### src/rtl/axi_lite_pkg.sv
// Shared types for the AXI4-Lite register slave: response codes and FSM states.
package axi_lite_pkg;

  typedef logic [1:0] axi_resp_t;

  localparam axi_resp_t RESP_OKAY   = 2'b00;
  localparam axi_resp_t RESP_SLVERR = 2'b10;

  typedef enum logic {W_COLLECT, W_RESP} wstate_t;
  typedef enum logic {R_IDLE, R_RESP}    rstate_t;

  // Byte-lane merge: lanes with strb set take the new data.
  function automatic logic [31:0] strb_merge(input logic [31:0] old_v,
                                             input logic [31:0] new_v,
                                             input logic [3:0]  strb);
    logic [31:0] res;
    res = old_v;
    for (int b = 0; b < 4; b++)
      if (strb[b]) res[8*b +: 8] = new_v[8*b +: 8];
    return res;
  endfunction

endpackage

### src/rtl/axi_lite_regfile.sv
// Register storage: byte-strobed write port, combinational read of pre-edge contents.
module axi_lite_regfile
  import axi_lite_pkg::*;
#(
  parameter int NUM_REGS = 4,
  parameter int IDX_W    = $clog2(NUM_REGS)
) (
  input  logic             clk,
  input  logic             rst,
  input  logic             we,
  input  logic [IDX_W-1:0] widx,
  input  logic [31:0]      wdata,
  input  logic [3:0]       wstrb,
  input  logic [IDX_W-1:0] ridx,
  output logic [31:0]      rdata
);

  logic [NUM_REGS-1:0][31:0] regs;
  logic [NUM_REGS-1:0]       sel;

  for (genvar r = 0; r < NUM_REGS; r++) begin : g_sel
    assign sel[r] = we && (widx == IDX_W'(r));
  end

  always_ff @(posedge clk) begin
    if (rst) begin
      regs <= '0;
    end else begin
      for (int i = 0; i < NUM_REGS; i++)
        if (sel[i]) regs[i] <= strb_merge(regs[i], wdata, wstrb);
    end
  end

  assign rdata = regs[ridx];

endmodule

### src/rtl/axi_lite_slave_regs.sv
// AXI4-Lite leaf slave: NUM_REGS x 32-bit registers, independent write/read FSMs,
// SLVERR on addresses beyond the register window.
module axi_lite_slave_regs
  import axi_lite_pkg::*;
#(
  parameter int ADDR_W   = 32,
  parameter int DATA_W   = 32,
  parameter int NUM_REGS = 4
) (
  input  logic                clk,
  input  logic                rst,
  input  logic [ADDR_W-1:0]   awaddr,
  input  logic                awvalid,
  output logic                awready,
  input  logic [DATA_W-1:0]   wdata,
  input  logic [DATA_W/8-1:0] wstrb,
  input  logic                wvalid,
  output logic                wready,
  output logic [1:0]          bresp,
  output logic                bvalid,
  input  logic                bready,
  input  logic [ADDR_W-1:0]   araddr,
  input  logic                arvalid,
  output logic                arready,
  output logic [DATA_W-1:0]   rdata,
  output logic [1:0]          rresp,
  output logic                rvalid,
  input  logic                rready
);

  localparam int IDX_W = $clog2(NUM_REGS);

  function automatic logic in_range(input logic [ADDR_W-1:0] a);
    return a[ADDR_W-1:2+IDX_W] == '0;
  endfunction

  wstate_t wstate, wstate_nxt;
  rstate_t rstate, rstate_nxt;

  logic                aw_held, w_held;
  logic [ADDR_W-1:0]   aw_addr_q;
  logic [DATA_W-1:0]   wdata_q;
  logic [DATA_W/8-1:0] wstrb_q;
  axi_resp_t           bresp_q, rresp_q;
  logic [DATA_W-1:0]   rdata_q;
  logic [31:0]         rf_rdata;

  logic aw_hs, w_hs, ar_hs, commit;

  assign awready = !rst && !aw_held;
  assign wready  = !rst && !w_held;
  assign arready = !rst && (rstate == R_IDLE);
  assign bvalid  = (wstate == W_RESP);
  assign rvalid  = (rstate == R_RESP);
  assign bresp   = bresp_q;
  assign rresp   = rresp_q;
  assign rdata   = rdata_q;

  assign aw_hs  = awvalid && awready;
  assign w_hs   = wvalid && wready;
  assign ar_hs  = arvalid && arready;
  // A pair collected while B is outstanding waits until the B handshake retires.
  assign commit = aw_held && w_held && (wstate == W_COLLECT);

  // Address bits [1:0] carry no meaning for word registers.
  logic unused_lsbs;
  assign unused_lsbs = ^{awaddr[1:0], araddr[1:0], aw_addr_q[1:0]};

  // ---------------- write path ----------------
  always_comb begin
    wstate_nxt = wstate;
    case (wstate)
      W_COLLECT: if (commit) wstate_nxt = W_RESP;
      W_RESP:    if (bready) wstate_nxt = W_COLLECT;
    endcase
  end

  always_ff @(posedge clk) begin
    if (rst) begin
      wstate  <= W_COLLECT;
      aw_held <= 1'b0;
      w_held  <= 1'b0;
      bresp_q <= RESP_OKAY;
    end else begin
      wstate <= wstate_nxt;
      if (aw_hs)       aw_held <= 1'b1;
      else if (commit) aw_held <= 1'b0;
      if (w_hs)        w_held  <= 1'b1;
      else if (commit) w_held  <= 1'b0;
      if (commit) bresp_q <= in_range(aw_addr_q) ? RESP_OKAY : RESP_SLVERR;
    end
  end

  always_ff @(posedge clk) begin
    if (aw_hs) aw_addr_q <= awaddr;
    if (w_hs) begin
      wdata_q <= wdata;
      wstrb_q <= wstrb;
    end
  end

  axi_lite_regfile #(.NUM_REGS(NUM_REGS)) u_regfile (
    .clk   (clk),
    .rst   (rst),
    .we    (commit && in_range(aw_addr_q)),
    .widx  (aw_addr_q[2 +: IDX_W]),
    .wdata (wdata_q),
    .wstrb (wstrb_q),
    .ridx  (araddr[2 +: IDX_W]),
    .rdata (rf_rdata)
  );

  // ---------------- read path ----------------
  always_comb begin
    rstate_nxt = rstate;
    case (rstate)
      R_IDLE: if (ar_hs)  rstate_nxt = R_RESP;
      R_RESP: if (rready) rstate_nxt = R_IDLE;
    endcase
  end

  // rf_rdata is the pre-edge value, so a same-edge commit is not observed here.
  always_ff @(posedge clk) begin
    if (rst) begin
      rstate  <= R_IDLE;
      rdata_q <= '0;
      rresp_q <= RESP_OKAY;
    end else begin
      rstate <= rstate_nxt;
      if (ar_hs) begin
        rdata_q <= in_range(araddr) ? rf_rdata : '0;
        rresp_q <= in_range(araddr) ? RESP_OKAY : RESP_SLVERR;
      end
    end
  end

endmodule

### config.mk
export PLATFORM = asap7
export DESIGN_NAME = axi_lite_slave_regs
export DESIGN_NICKNAME = d
export VERILOG_FILES = /design/src/rtl/axi_lite_pkg.sv /design/src/rtl/axi_lite_regfile.sv /design/src/rtl/axi_lite_slave_regs.sv
export SDC_FILE = /design/constraint.sdc
export NUM_CORES = 1
export LEC_CHECK = 0
export ABC_AREA = 1
export ABC_CLOCK_PERIOD_IN_PS = 1250
export BUFFER_PORTS_ARGS = -buffer_cell BUFx4_ASAP7_75t_R
export CAP_MARGIN = 10
export CORE_MARGIN = 1.2
export CORE_UTILIZATION = 50
export CORNER = WC
export CTS_CLUSTER_SIZE = 40
export DETAILED_ROUTE_END_ITERATION = 10
export PLACE_DENSITY = 0.8
export RECOVER_POWER = 100
export SLEW_MARGIN = 20
export SYNTH_ARGS = -nofsm -noshare
export SYNTH_HDL_FRONTEND = slang
export SYNTH_SLANG_ARGS = --single-unit
### constraint.sdc
# times in ps, capacitances in fF
create_clock -name clk -period 1250 [get_ports clk]
set_clock_uncertainty 5 [all_clocks]
set_input_delay 187.5 -clock clk [delete_from_list [all_inputs] [get_ports clk]]
set_output_delay 187.5 -clock clk [all_outputs]
set_load 1 [all_outputs]
# Word-level counts from Yosys, hierarchy flattened
# Index checks and enable logic that the tools add are counted.
# Widths: inputs -> output; s select.
[word_totals] reg_bits=236 in_bits=107 output_inout_bits=41
[op_classes] n_bitwise=2 magnitude_cmp=1 n_mux=14 n_reduce_logical=37 n_eq_ne=3
[op_table] operator="$bmux 32 s2" count=1
[op_table] operator="$mux 32" count=2
[op_table] operator="$logic_not 28->1" count=2
[op_table] operator="$reduce_and 2->1" count=16
[op_table] operator="$logic_and 1x1->1" count=13
[op_table] operator="$mux 1" count=7
[op_table] operator="$eq 2x2->1 const B" count=2
[op_table] operator="$mux 2" count=2
[op_table] operator="$pmux 1 s2" count=2
[op_table] operator="$reduce_bool 2->1" count=2
[op_table] operator="$logic_not 1->1" count=3
[op_table] operator="$lt 2x3->1 const B" count=1
[op_table] operator="$eq 2x1->1 const B" count=1
[op_table] operator="$logic_not 2->1" count=1
[op_table] operator="$not 1->1" count=2

# Logic depth before layout (Yosys ltp)
# Gate-level depths: netlist (run 1).
[depth] ltp_word=5 mapped_depth=10 depth_no_buf=8

# By module
# Synthesis (run 1) repeated with hierarchy kept, for this count alone.
[unflattened] cells_unflattened=1478 area_unflattened_um2=187.849
[modules_own_cells] mod="axi_lite_regfile" area_per_inst_um2=120.358 seq_area_each_um2=37.325 cells_each=935 n_inst=1
[modules_own_cells] mod="axi_lite_slave_regs" area_per_inst_um2=67.491 seq_area_each_um2=30.326 cells_each=543 n_inst=1

# Worst setup path after synthesis (run 1)
# OpenSTA, ideal clock, no wires.
[synth_timing] path_kind="input to output" start="in rst" end="out awready" slack_ps=715.4 arrival_time_ps=342.1 n_path_buf=2 path_stages=4 path_cell_list="BUFx3 > INVx2 > BUFx3 > AND2x2"
[synth_via] elab_chain_cells=2
[synth_lines] item="from (decl)" line_no="axi_lite_slave_regs.sv:11" source="input logic rst,"
[synth_lines] item="$logic_not 1->1" line_no="axi_lite_slave_regs.sv:50" source="assign awready = !rst && !aw_held;"
[synth_lines] item="$logic_and 1x1->1" line_no="axi_lite_slave_regs.sv:50"
[synth_lines] item="to (decl)" line_no="axi_lite_slave_regs.sv:14" source="output logic awready,"
# Every way passes these cells.

# Worst setup path in the final report (run 1)
[layout_timing] start="reg aw_held" end="reg u_regfile.regs[11] (netlist bit)"
[layout_via] elab_chain_cells=5
[layout_lines] item="from (decl)" line_no="axi_lite_slave_regs.sv:40" source="logic aw_held, w_held;"
[layout_lines] item="from (signal assigned)" line_no="axi_lite_slave_regs.sv:81" source="aw_held <= 1'b0;"
[layout_lines] item="from (signal assigned)" line_no="axi_lite_slave_regs.sv:86" source="if (aw_hs) aw_held <= 1'b1;"
[layout_lines] item="from (signal assigned)" line_no="axi_lite_slave_regs.sv:87" source="else if (commit) aw_held <= 1'b0;"
[layout_lines] item="$logic_and 1x1->1 (2 in a row)" line_no="axi_lite_slave_regs.sv:63" source="assign commit = aw_held && w_held && (wstate == W_COLLECT);"
[layout_lines] item="$logic_and 1x1->1" line_no="axi_lite_slave_regs.sv:105" source=".we (commit && in_range(aw_addr_q)),"
[layout_lines] item="$logic_and 1x1->1" line_no="axi_lite_regfile.sv:22" source="assign sel[r] = we && (widx == IDX_W'(r));"
[layout_lines] item="$reduce_and 2->1 (no line)"
[layout_lines] item="to (signal, indexed assignment)" line_no="axi_lite_regfile.sv:30" source="if (sel[i]) regs[i] <= strb_merge(regs[i], wdata, wstrb);"
[layout_lines] item="to (decl)" line_no="axi_lite_regfile.sv:18" source="logic [NUM_REGS-1:0][31:0] regs;"
# Every way passes these cells.
# A chain may end at the register's enable or synchronous reset.

==> reports/metrics.cfg, run 1 <==
[global_routing]
track_usage = 0.0838
grt_first_pass_wirelength_um = 5550
grt.overflow.total = 0
grt_pass1_vias = 10800
grt_max_degree = 73

[die]
start_util = 0.505
dieArea_sq_um = 496
die_h_um = 22.3
ios = 148
chipWidth_um = 22.3
num_rows = 73
coreArea_sq_um = 391

[synth]
async_reset_ff_frac = 0
ys_seq_area_frac = 0.343
synth_comb_area_leader = simple AND/OR/NAND/NOR gates
syn_area_sq_um = 197
synth-compound-area-share = 0.165
yosys.area_share.simple = 0.409
synth_commonest_cells = 259 x NAND2x1, 232 x DFFHQNx1, 129 x OAI21x1, 128 x NOR3x1, 125 x NOR2x2
synth_fa_ha_area_frac = 0
yosysWarnings = 1
synth_most_common_cell = NAND2x1
ys_types = 31
synth_xor_area_frac = 0
netlist.area_leader.share = 0.343
synth.area.top_cells = DFFHQNx1 34%, NAND2x1 11%, NOR3x1 10%
yosysTopAreaCell = DFFHQNx1
synth.ff_latch_count = 232
postSynthAreaPerCell_sq_um = 0.141
synthCells = 1398
synth_top_flop_cell = DFFHQNx1

[clock_network]
ctsLongestPathBuffers = 3
cts_root_buffer = BUFx4
cts_hold_repair.buffers = 0
cts.repair.resized = 0
worstSkewPairLatency_ps = 147
htree_levels = 1
clk_pin_slew_ps = 23
clock-sinks = 232
post-cts-setup-buffers = 0
cts_inserted_buffers = 29
cts_tree = built

[sta]
period_share = 0.579
max_freq_ghz = 1.38
rsz0062_at_grt = false
period_needed_ps = 723
tns_ps = 0
relSlewSlack = -0.485
timing_hold_violations_final = 0
setup_viol = 0
worstMarginPinSlew_ps = 475
slew_violations = 168
final.setup.worst_slack_ps = 527

[place]
place_congestion = 0.522
hpwl_um = 2400
portBuffers = 141
dp_slack_ps = 515

[detailed_routing]
dr.first_iter.drc_count = 249
vias = 11500
final_antenna_net_count = 0
post_drt_wl_per_cell_um = 2.09
routed_wl_um = 3450
drc = 0
drt_pass1_iterations = 3
via_per_inst = 6.96

[power_and_ir_drop]
leakagePower_nw = 2800
p_per_area_nw_per_um2 = 1960
worst_ir_drop_vdd_uv = 651

[cells_and_area]
fillCellCount = 1941
area_delta_synth_final_pct = 7.54
diodes = 0
drive_above_1_share = 0.269
final_nets = 1594

[worst_setup_path]
crit_required_ps = 1363
startpoint_type = register
critPathMaxFanout = 17
arrival_ps = 837
path_class = reg -> reg
cp-end-kind = register

[worst_hold_path]
hold_class = in -> reg

[flow_run]
drv_cap = 0

[status]
violations = max-slew violations
status = finished, violations left

## state kept, by name, indices dropped and copies added (netlist names)
name,count
aw_addr_q,30
bresp,1
wstrb_q,4
rdata,32
rresp,1
w_held,1
rvalid,1
u_regfile.regs,128
wdata_q,32
aw_held,1
bvalid,1
## report_power, final
group	switching, mW	internal (mW)
sequential	0.0145	0.189
combinational	0.0439	0.0274
clock	0.0601	0.0782
## path summary, 6_finish.rpt
path	slack, ps	cells after the start	end	start
worst max register to register	527	8	u_regfile.regs[11]$_SDFFE_PP0P_	aw_held$_SDFFE_PP0P_
worst min-delay path	55	2	rvalid$_SDFF_PP0_	rready
worst max-delay path	527	8	u_regfile.regs[11]$_SDFFE_PP0P_	aw_held$_SDFFE_PP0P_
worst min register to register	84	1	bresp[1]$_SDFFE_PP0P_	bresp[1]$_SDFFE_PP0P_
## critical path, cell delays in order (launching register included)
cell and delay (ps):
DFFHQNx1 101, NOR3x1 60, NAND2x2 27, NOR2x1 16, AND2x2 44, NAND2x1 173, BUFx2 170, NOR3x1 65
NOR2x2 21
## area by class of cell
type	instances	area (sq um)	area share
Multi-Input combinational cell	977	112	0.527
Sequential cell	232	67.8	0.319
Timing Repair Buffer	171	18.0	0.0848
Clock buffer	51	6.94	0.0327
Tap cell	146	4.26	0.0201
Inverter	74	3.44	0.0162
Tie cell	2	0.0875	0.000412
## cell families after synthesis
| logic type | count (synthesis) |
|---|---|
| buffers and inverters | 188 |
| AND/OR/NAND/NOR | 681 |
| AO/OA/AOI/OAI | 296 |
| other | 1 |
| flip-flops | 232 |
## routing by layer
metal  routed length [um]  up-vias  part of all wire  global-route usage
M1                      -     4710                 -                   -
M2                   1440     6210              0.42               0.213
M3                   1580      506              0.46               0.155
M4                    364       79              0.11              0.0275
M5                     65        0             0.019              0.0143
M6                      0        0                 0                   0
M7                      0        -                 0                   0
## cell usage in the layout (no fill, tap or decap), types with 36 or more instances in the layout
cell,count
INVx1,70
NOR2x2,123
NOR3x1,129
AO21x1,67
BUFx2,36
NAND2x2,45
NAND2x1,273
OAI21x1,129
DFFHQNx1,228
BUFx4,143
NOR2x1,94
AOI21x1,64
## through the flow
| stage | hold slack [ps] | cells | utilization | area, sq um | total power, mW |
|---|---|---|---|---|---|
| 6_report | 54.8 | 1653 | 0.543 | 212 | 0.416 |
| 5_1_grt | 39.5 | 1653 | 0.543 | 212 | 0.429 |
| 4_1_cts | 47.2 | 1649 | 0.545 | 213 | 0.417 |
| 3_5_place_dp | 81.9 | 1598 | 0.527 | 206 | 0.282 |
| 3_3_place_gp | 81.4 | 1594 | 0.525 | 205 | 0.280 |
| 2_1_floorplan | 77.4 | 1399 | - | 197 | 0.272 |
(Power assumes the default switching activity.)
==> run 2, diff against run 1 <==
- ABC_CLOCK_PERIOD_IN_PS: 1250 -> 720
- clock period: 1250 -> 720 ps (I/O delays scaled with it)
==> reports/metrics.cfg, run 2 (synthesis gave the netlist of run 1 again) <==
[status]
status = finished, violations left
violations = max-slew violations

[detailed_routing]
wl_m4_um = 332  ; -8.8%
via_per_inst = 6.96  ; about the same
dr.first_iter.drc_count = 197  ; -21%
drc = 0  ; unchanged
drt_pass1_iterations = 4  ; +1
post_drt_wl_per_cell_um = 2.04  ; -2.2%
routed_wl_um = 3520  ; +2.1%
top_layer = M5
wl_m3_um = 1620  ; +2.8%
m2_length_um = 1490  ; +3.8%
vias = 12000  ; +4.4%
final_antenna_net_count = 0  ; unchanged

[cells_and_area]
fin_util = 0.558  ; +0.0142
area_delta_synth_final_pct = 10.3
diodes = 0  ; unchanged
final_common_cell = NAND2x1
largest_register_ffs = 128  ; unchanged
final_cell_mix = 261 x NAND2x1, 228 x DFFHQNx1, 143 x BUFx4
drive_above_1_share = 0.311  ; +0.0426
final_nets = 1664  ; +4.4%
largest_register = u_regfile.regs

[flow_run]
drv_cap = 0  ; unchanged

[clock_network]
cts_tree = built
clock-sinks = 232  ; unchanged
worstSkewPairLatency_ps = 151  ; +4 ps
cts_root_buffer = BUFx4
clk_pin_slew_ps = 23  ; about the same
cts.repair.resized = 0  ; unchanged
cts_inserted_buffers = 29  ; unchanged
htree_levels = 1  ; unchanged
ctsLongestPathBuffers = 3  ; unchanged

[worst_setup_path]
startpoint_type = register
crit_required_ps = 842  ; -522 ps
path_class = reg -> reg
regToRegEndpoint = u_regfile.regs[33]$_SDFFE_PP0P_
rr_worst_depth = 9  ; +1
arrival_ps = 742  ; -94 ps
worstReg2RegStart = bvalid$_SDFF_PP0_
critPathMaxFanout = 20  ; +3
rrSetupSlack_ps = 99  ; -427 ps
cp-end-kind = register

[die]
num_rows = 73  ; unchanged
coreArea_sq_um = 391  ; unchanged
chipWidth_um = 22.3  ; unchanged
start_util = 0.505  ; unchanged
die_h_um = 22.3  ; unchanged
ios = 148  ; unchanged
dieArea_sq_um = 496  ; unchanged

[sta]
max_freq_ghz = 1.61  ; +17%
final.setup.worst_slack_ps = 99.3  ; -427 ps
setup_viol = 0  ; unchanged
tns_ps = 0  ; unchanged
period_share = 0.862  ; +0.283
period_needed_ps = 621  ; -103 ps
relSlewSlack = -0.524  ; -0.0388
rsz0062_at_grt = false
slew_violations = 132  ; -21%
timing_hold_violations_final = 0  ; unchanged
holdWs_ps = 15.9  ; -39.0 ps
worstMarginPinSlew_ps = 488  ; +12.4 ps

[worst_hold_path]
hold_end = w_held$_SDFFE_PP0P_
hold_class = in -> reg
min_path_cells = 2  ; unchanged
hold_start = wvalid

[global_routing]
track_usage = 0.0859  ; +0.00206
grt_first_pass_wirelength_um = 5730  ; +3.2%
grt.overflow.total = 0  ; unchanged
grt_max_degree = 53  ; -27%
grt_pass1_vias = 11200  ; +3.8%

[power_and_ir_drop]
leakagePower_nw = 2860  ; +2.4%
p_per_area_nw_per_um2 = 3330  ; +70%
worst_ir_drop_vdd_uv = 1400  ; +110%

[place]
place_congestion = 0.531  ; +1.7%
hpwl_um = 2400  ; about the same
dp_slack_ps = 119  ; -396 ps
portBuffers = 141  ; unchanged

[run 2: cell count changes in the layout (fill, tap and decap cells not counted), moves of 2 or more]
cell,change
BUFx2,+67
NAND2x1,-12
NAND2x2,+12
BUFx5,+7
BUFx6f,+5
BUFx16f,-4
BUFx4f,-2
INVx3,+2
NAND3x1,-2
NAND3x2,+2
[run 2: routing by layer]
metal | track usage | vias up
M7 | 0 | -
M6 | 0 | 0
M5 | 0.0155 | 0
M4 | 0.0230 | 80
M3 | 0.161 | 559
M2 | 0.219 | 6526
M1 | - | 4851
[run 2: final cells by class]
cell class | instances | area, sq um
inverter | 74 | 3.47
clock buffer | 53 | 7.00
fill | 1890 | 173
tap | 146 | 4.26
sequential | 232 | 67.8
clock inverter | 1 | 0.0729
multi-input combinational | 977 | 113
tie | 2 | 0.0875
timing repair buffer | 241 | 22.5
[run 2: per-stage QoR]
stage               area [sq um]  std cells  power (mW)
finish                       218       1726       0.725
global route                 218       1726       0.746
CTS                          219       1726       0.729
detailed placement           207       1603       0.488
global placement             207       1603       0.487
floorplan                    197       1399       0.471
[run 2: worst max-delay path by stage]
| stage | from | end | slack, ps | cells past startpoint |
|---|---|---|---|---|
| final | bvalid$_SDFF_PP0_ | u_regfile.regs[33]$_SDFFE_PP0P_ | 99 | 9 |
| after global routing | bvalid$_SDFF_PP0_ | u_regfile.regs[33]$_SDFFE_PP0P_ | 84 | 9 |
| after CTS | aw_addr_q[14]$_DFFE_PP_ | u_regfile.regs[122]$_SDFFE_PP0P_ | 184 | 9 |
| after detailed placement | rst | aw_addr_q[30]$_DFFE_PP_ | 119 | 6 |
| after global placement | rst | aw_addr_q[5]$_DFFE_PP_ | 126 | 6 |
| after floorplan | aw_addr_q[24]$_DFFE_PP_ | u_regfile.regs[100]$_SDFFE_PP0P_ | 309 | 10 |
[run 2: power by group]
part           internal, mW  switching, mW  total, mW
registers             0.329         0.0280      0.357
clock network         0.137          0.105      0.242
logic                0.0472         0.0758      0.125
total                 0.513          0.209      0.725
[run 2: worst max-delay path, cell delays in order (launching register included)]
cell      delay [ps]
DFFHQNx1         103
INVx5             19
NOR3x1            37
NAND2x2           27
NOR2x1            17
AND2x2            49
NAND2x1          153
BUFx6f           103
NOR3x1            46
NOR2x2            22
[run 2: what timing repair did]
item                                   4_1_cts  5_1_grt
setup buffers                                0        0
endpoints found under the hold margin       68        0
hold buffers                                69        0
==> run 3, diff against run 2 <==
- CORE_UTILIZATION: 50 -> 45
- PLACE_DENSITY: 0.8 -> 0.74
==> reports/metrics.cfg, run 3 (synthesis gave the netlist of run 1 again) <==
[status]
status = finished, violations left
violations = max-slew violations

[sta]
relSlewSlack = -0.488  ; +0.0355
period_share = 0.864  ; +0.00159
worstMarginPinSlew_ps = 476  ; -11.4 ps
tns_ps = 0  ; unchanged
slew_violations = 184  ; +39%
timing_hold_violations_final = 0  ; unchanged
rsz0062_at_grt = false
setup_viol = 0  ; unchanged
max_freq_ghz = 1.61  ; -0.18%
period_needed_ps = 622  ; +1.15 ps

[die]
coreArea_sq_um = 434  ; +11%
die_h_um = 23.3  ; +4.8%
start_util = 0.454  ; -0.0510
chipWidth_um = 23.3  ; +4.8%
ios = 148  ; unchanged
num_rows = 77  ; +5.5%
dieArea_sq_um = 545  ; +9.9%

[worst_setup_path]
startpoint_type = register
worstReg2RegStart = aw_held$_SDFFE_PP0P_
arrival_ps = 737  ; -6 ps
critPathMaxFanout = 12  ; -40%
rr_worst_depth = 8  ; -1
rrSetupSlack_ps = 98  ; about the same
regToRegEndpoint = u_regfile.regs[88]$_SDFFE_PP0P_
crit_required_ps = 835  ; -7 ps
path_class = reg -> reg
cp-end-kind = register

[clock_network]
cts_tree = built
clk_pin_slew_ps = 24  ; about the same
clock-sinks = 232  ; unchanged
ctsLongestPathBuffers = 3  ; unchanged
worstSkewPairLatency_ps = 148  ; -3 ps
cts_inserted_buffers = 29  ; unchanged
htree_levels = 1  ; unchanged
cts_root_buffer = BUFx4
post-cts-setup-buffers = 0  ; unchanged
cts.repair.resized = 0  ; unchanged

[worst_hold_path]
hold_start = wvalid
hold_class = in -> reg
hold_end = w_held$_SDFFE_PP0P_
min_path_cells = 2  ; unchanged

[detailed_routing]
drt_pass1_iterations = 3  ; -1
post_drt_wl_per_cell_um = 2.06  ; +1.1%
via_per_inst = 6.87  ; -1.3%
vias = 11900  ; -0.98%
drc = 0  ; unchanged
dr.first_iter.drc_count = 220  ; +12%
routed_wl_um = 3570  ; +1.4%
final_antenna_net_count = 0  ; unchanged

[cells_and_area]
fillCellCount = 2112  ; +12%
drive_above_1_share = 0.310  ; -0.00131
largest_register_ffs = 128  ; unchanged
area_delta_synth_final_pct = 10.7
fin_area_sq_um = 219  ; +0.35%
largest_register = u_regfile.regs
final_nets = 1662  ; -0.12%
final_common_cell = NAND2x1
final_cell_mix = 263 x NAND2x1, 228 x DFFHQNx1, 143 x BUFx4
diodes = 0  ; unchanged
fin_util = 0.503  ; -0.0545
final_cells = 1731  ; +0.29%

[place]
portBuffers = 141  ; unchanged
post-place-cells = 1609  ; +0.37%
placedInstanceArea_sq_um = 207  ; about the same
place_congestion = 0.520  ; -2.0%
hpwl_um = 2390  ; -0.36%

[global_routing]
track_usage = 0.0797  ; -0.00620
grt.overflow.total = 0  ; unchanged
grt_pass1_vias = 11200  ; +0.48%
grt_first_pass_wirelength_um = 5720  ; -0.23%
grt_max_degree = 73  ; +38%

[power_and_ir_drop]
p_per_area_nw_per_um2 = 3410  ; +2.6%
leakagePower_nw = 2870  ; +0.31%
worst_ir_drop_vdd_uv = 1090  ; -22%

[flow_run]
drv_cap = 0  ; unchanged

run 3: how the worst max path moves through the flow:
stage,from,end,slack [ps]
2_1_floorplan,aw_addr_q[24]$_DFFE_PP_,u_regfile.regs[100]$_SDFFE_PP0P_,309
3_3_place_gp,rst,aw_addr_q[20]$_DFFE_PP_,157
3_5_place_dp,rst,aw_addr_q[11]$_DFFE_PP_,151
4_1_cts,aw_addr_q[14]$_DFFE_PP_,u_regfile.regs[88]$_SDFFE_PP0P_,160
5_1_grt,aw_held$_SDFFE_PP0P_,u_regfile.regs[6]$_SDFFE_PP0P_,78
6_report,aw_held$_SDFFE_PP0P_,u_regfile.regs[88]$_SDFFE_PP0P_,98
run 3: layout make-up:
| type | instances | area (sq um) | area share |
|---|---|---|---|
| Multi-Input combinational cell | 977 | 113 | 0.516 |
| Sequential cell | 232 | 67.8 | 0.310 |
| Timing Repair Buffer | 239 | 22.2 | 0.101 |
| Clock buffer | 50 | 7.58 | 0.0347 |
| Tap cell | 154 | 4.49 | 0.0205 |
| Inverter | 74 | 3.44 | 0.0157 |
| Clock inverter | 3 | 0.219 | 0.00100 |
| Tie cell | 2 | 0.0875 | 0.000400 |
run 3: stage by stage:
stage,power (mW),hold slack (ps),worst slack [ps]
2_1_floorplan,0.471,77.4,309
3_3_place_gp,0.487,81.2,157
3_5_place_dp,0.488,81.4,151
4_1_cts,0.752,0.388,160
5_1_grt,0.769,2.04,77.9
6_report,0.746,17.9,98.1
run 3: worst max-delay path, cell delays in order, from the launching register on:
cell and delay, ps:
DFFHQNx1 101, NOR3x1 59, NAND2x2 27, NOR2x1 16
AND2x2 44, NAND2x1 132, BUFx2 128, NOR3x1 53
NOR2x2 22
run 3: layer usage:
layer	up-vias	GRT usage	wire length, um
M3	479	0.152	1640
M7	-	0	0
M2	6492	0.201	1540
M6	0	0	0
M4	82	0.0207	314
M5	0	0.0150	80
M1	4845	-	-
run 3: where the power goes:
| part | switching (mW) | leakage, nW | internal (mW) |
|---|---|---|---|
| combinational | 0.0768 | 2110 | 0.0481 |
| clock | 0.110 | 142 | 0.153 |
| sequential | 0.0267 | 622 | 0.329 |
| total | 0.213 | 2870 | 0.530 |
run 3: repair_timing:
action | 4_1_cts | 5_1_grt
setup endpoints to repair | 0 | 0
hold endpoints to repair | 67 | 1
hold buffers | 68 | 1
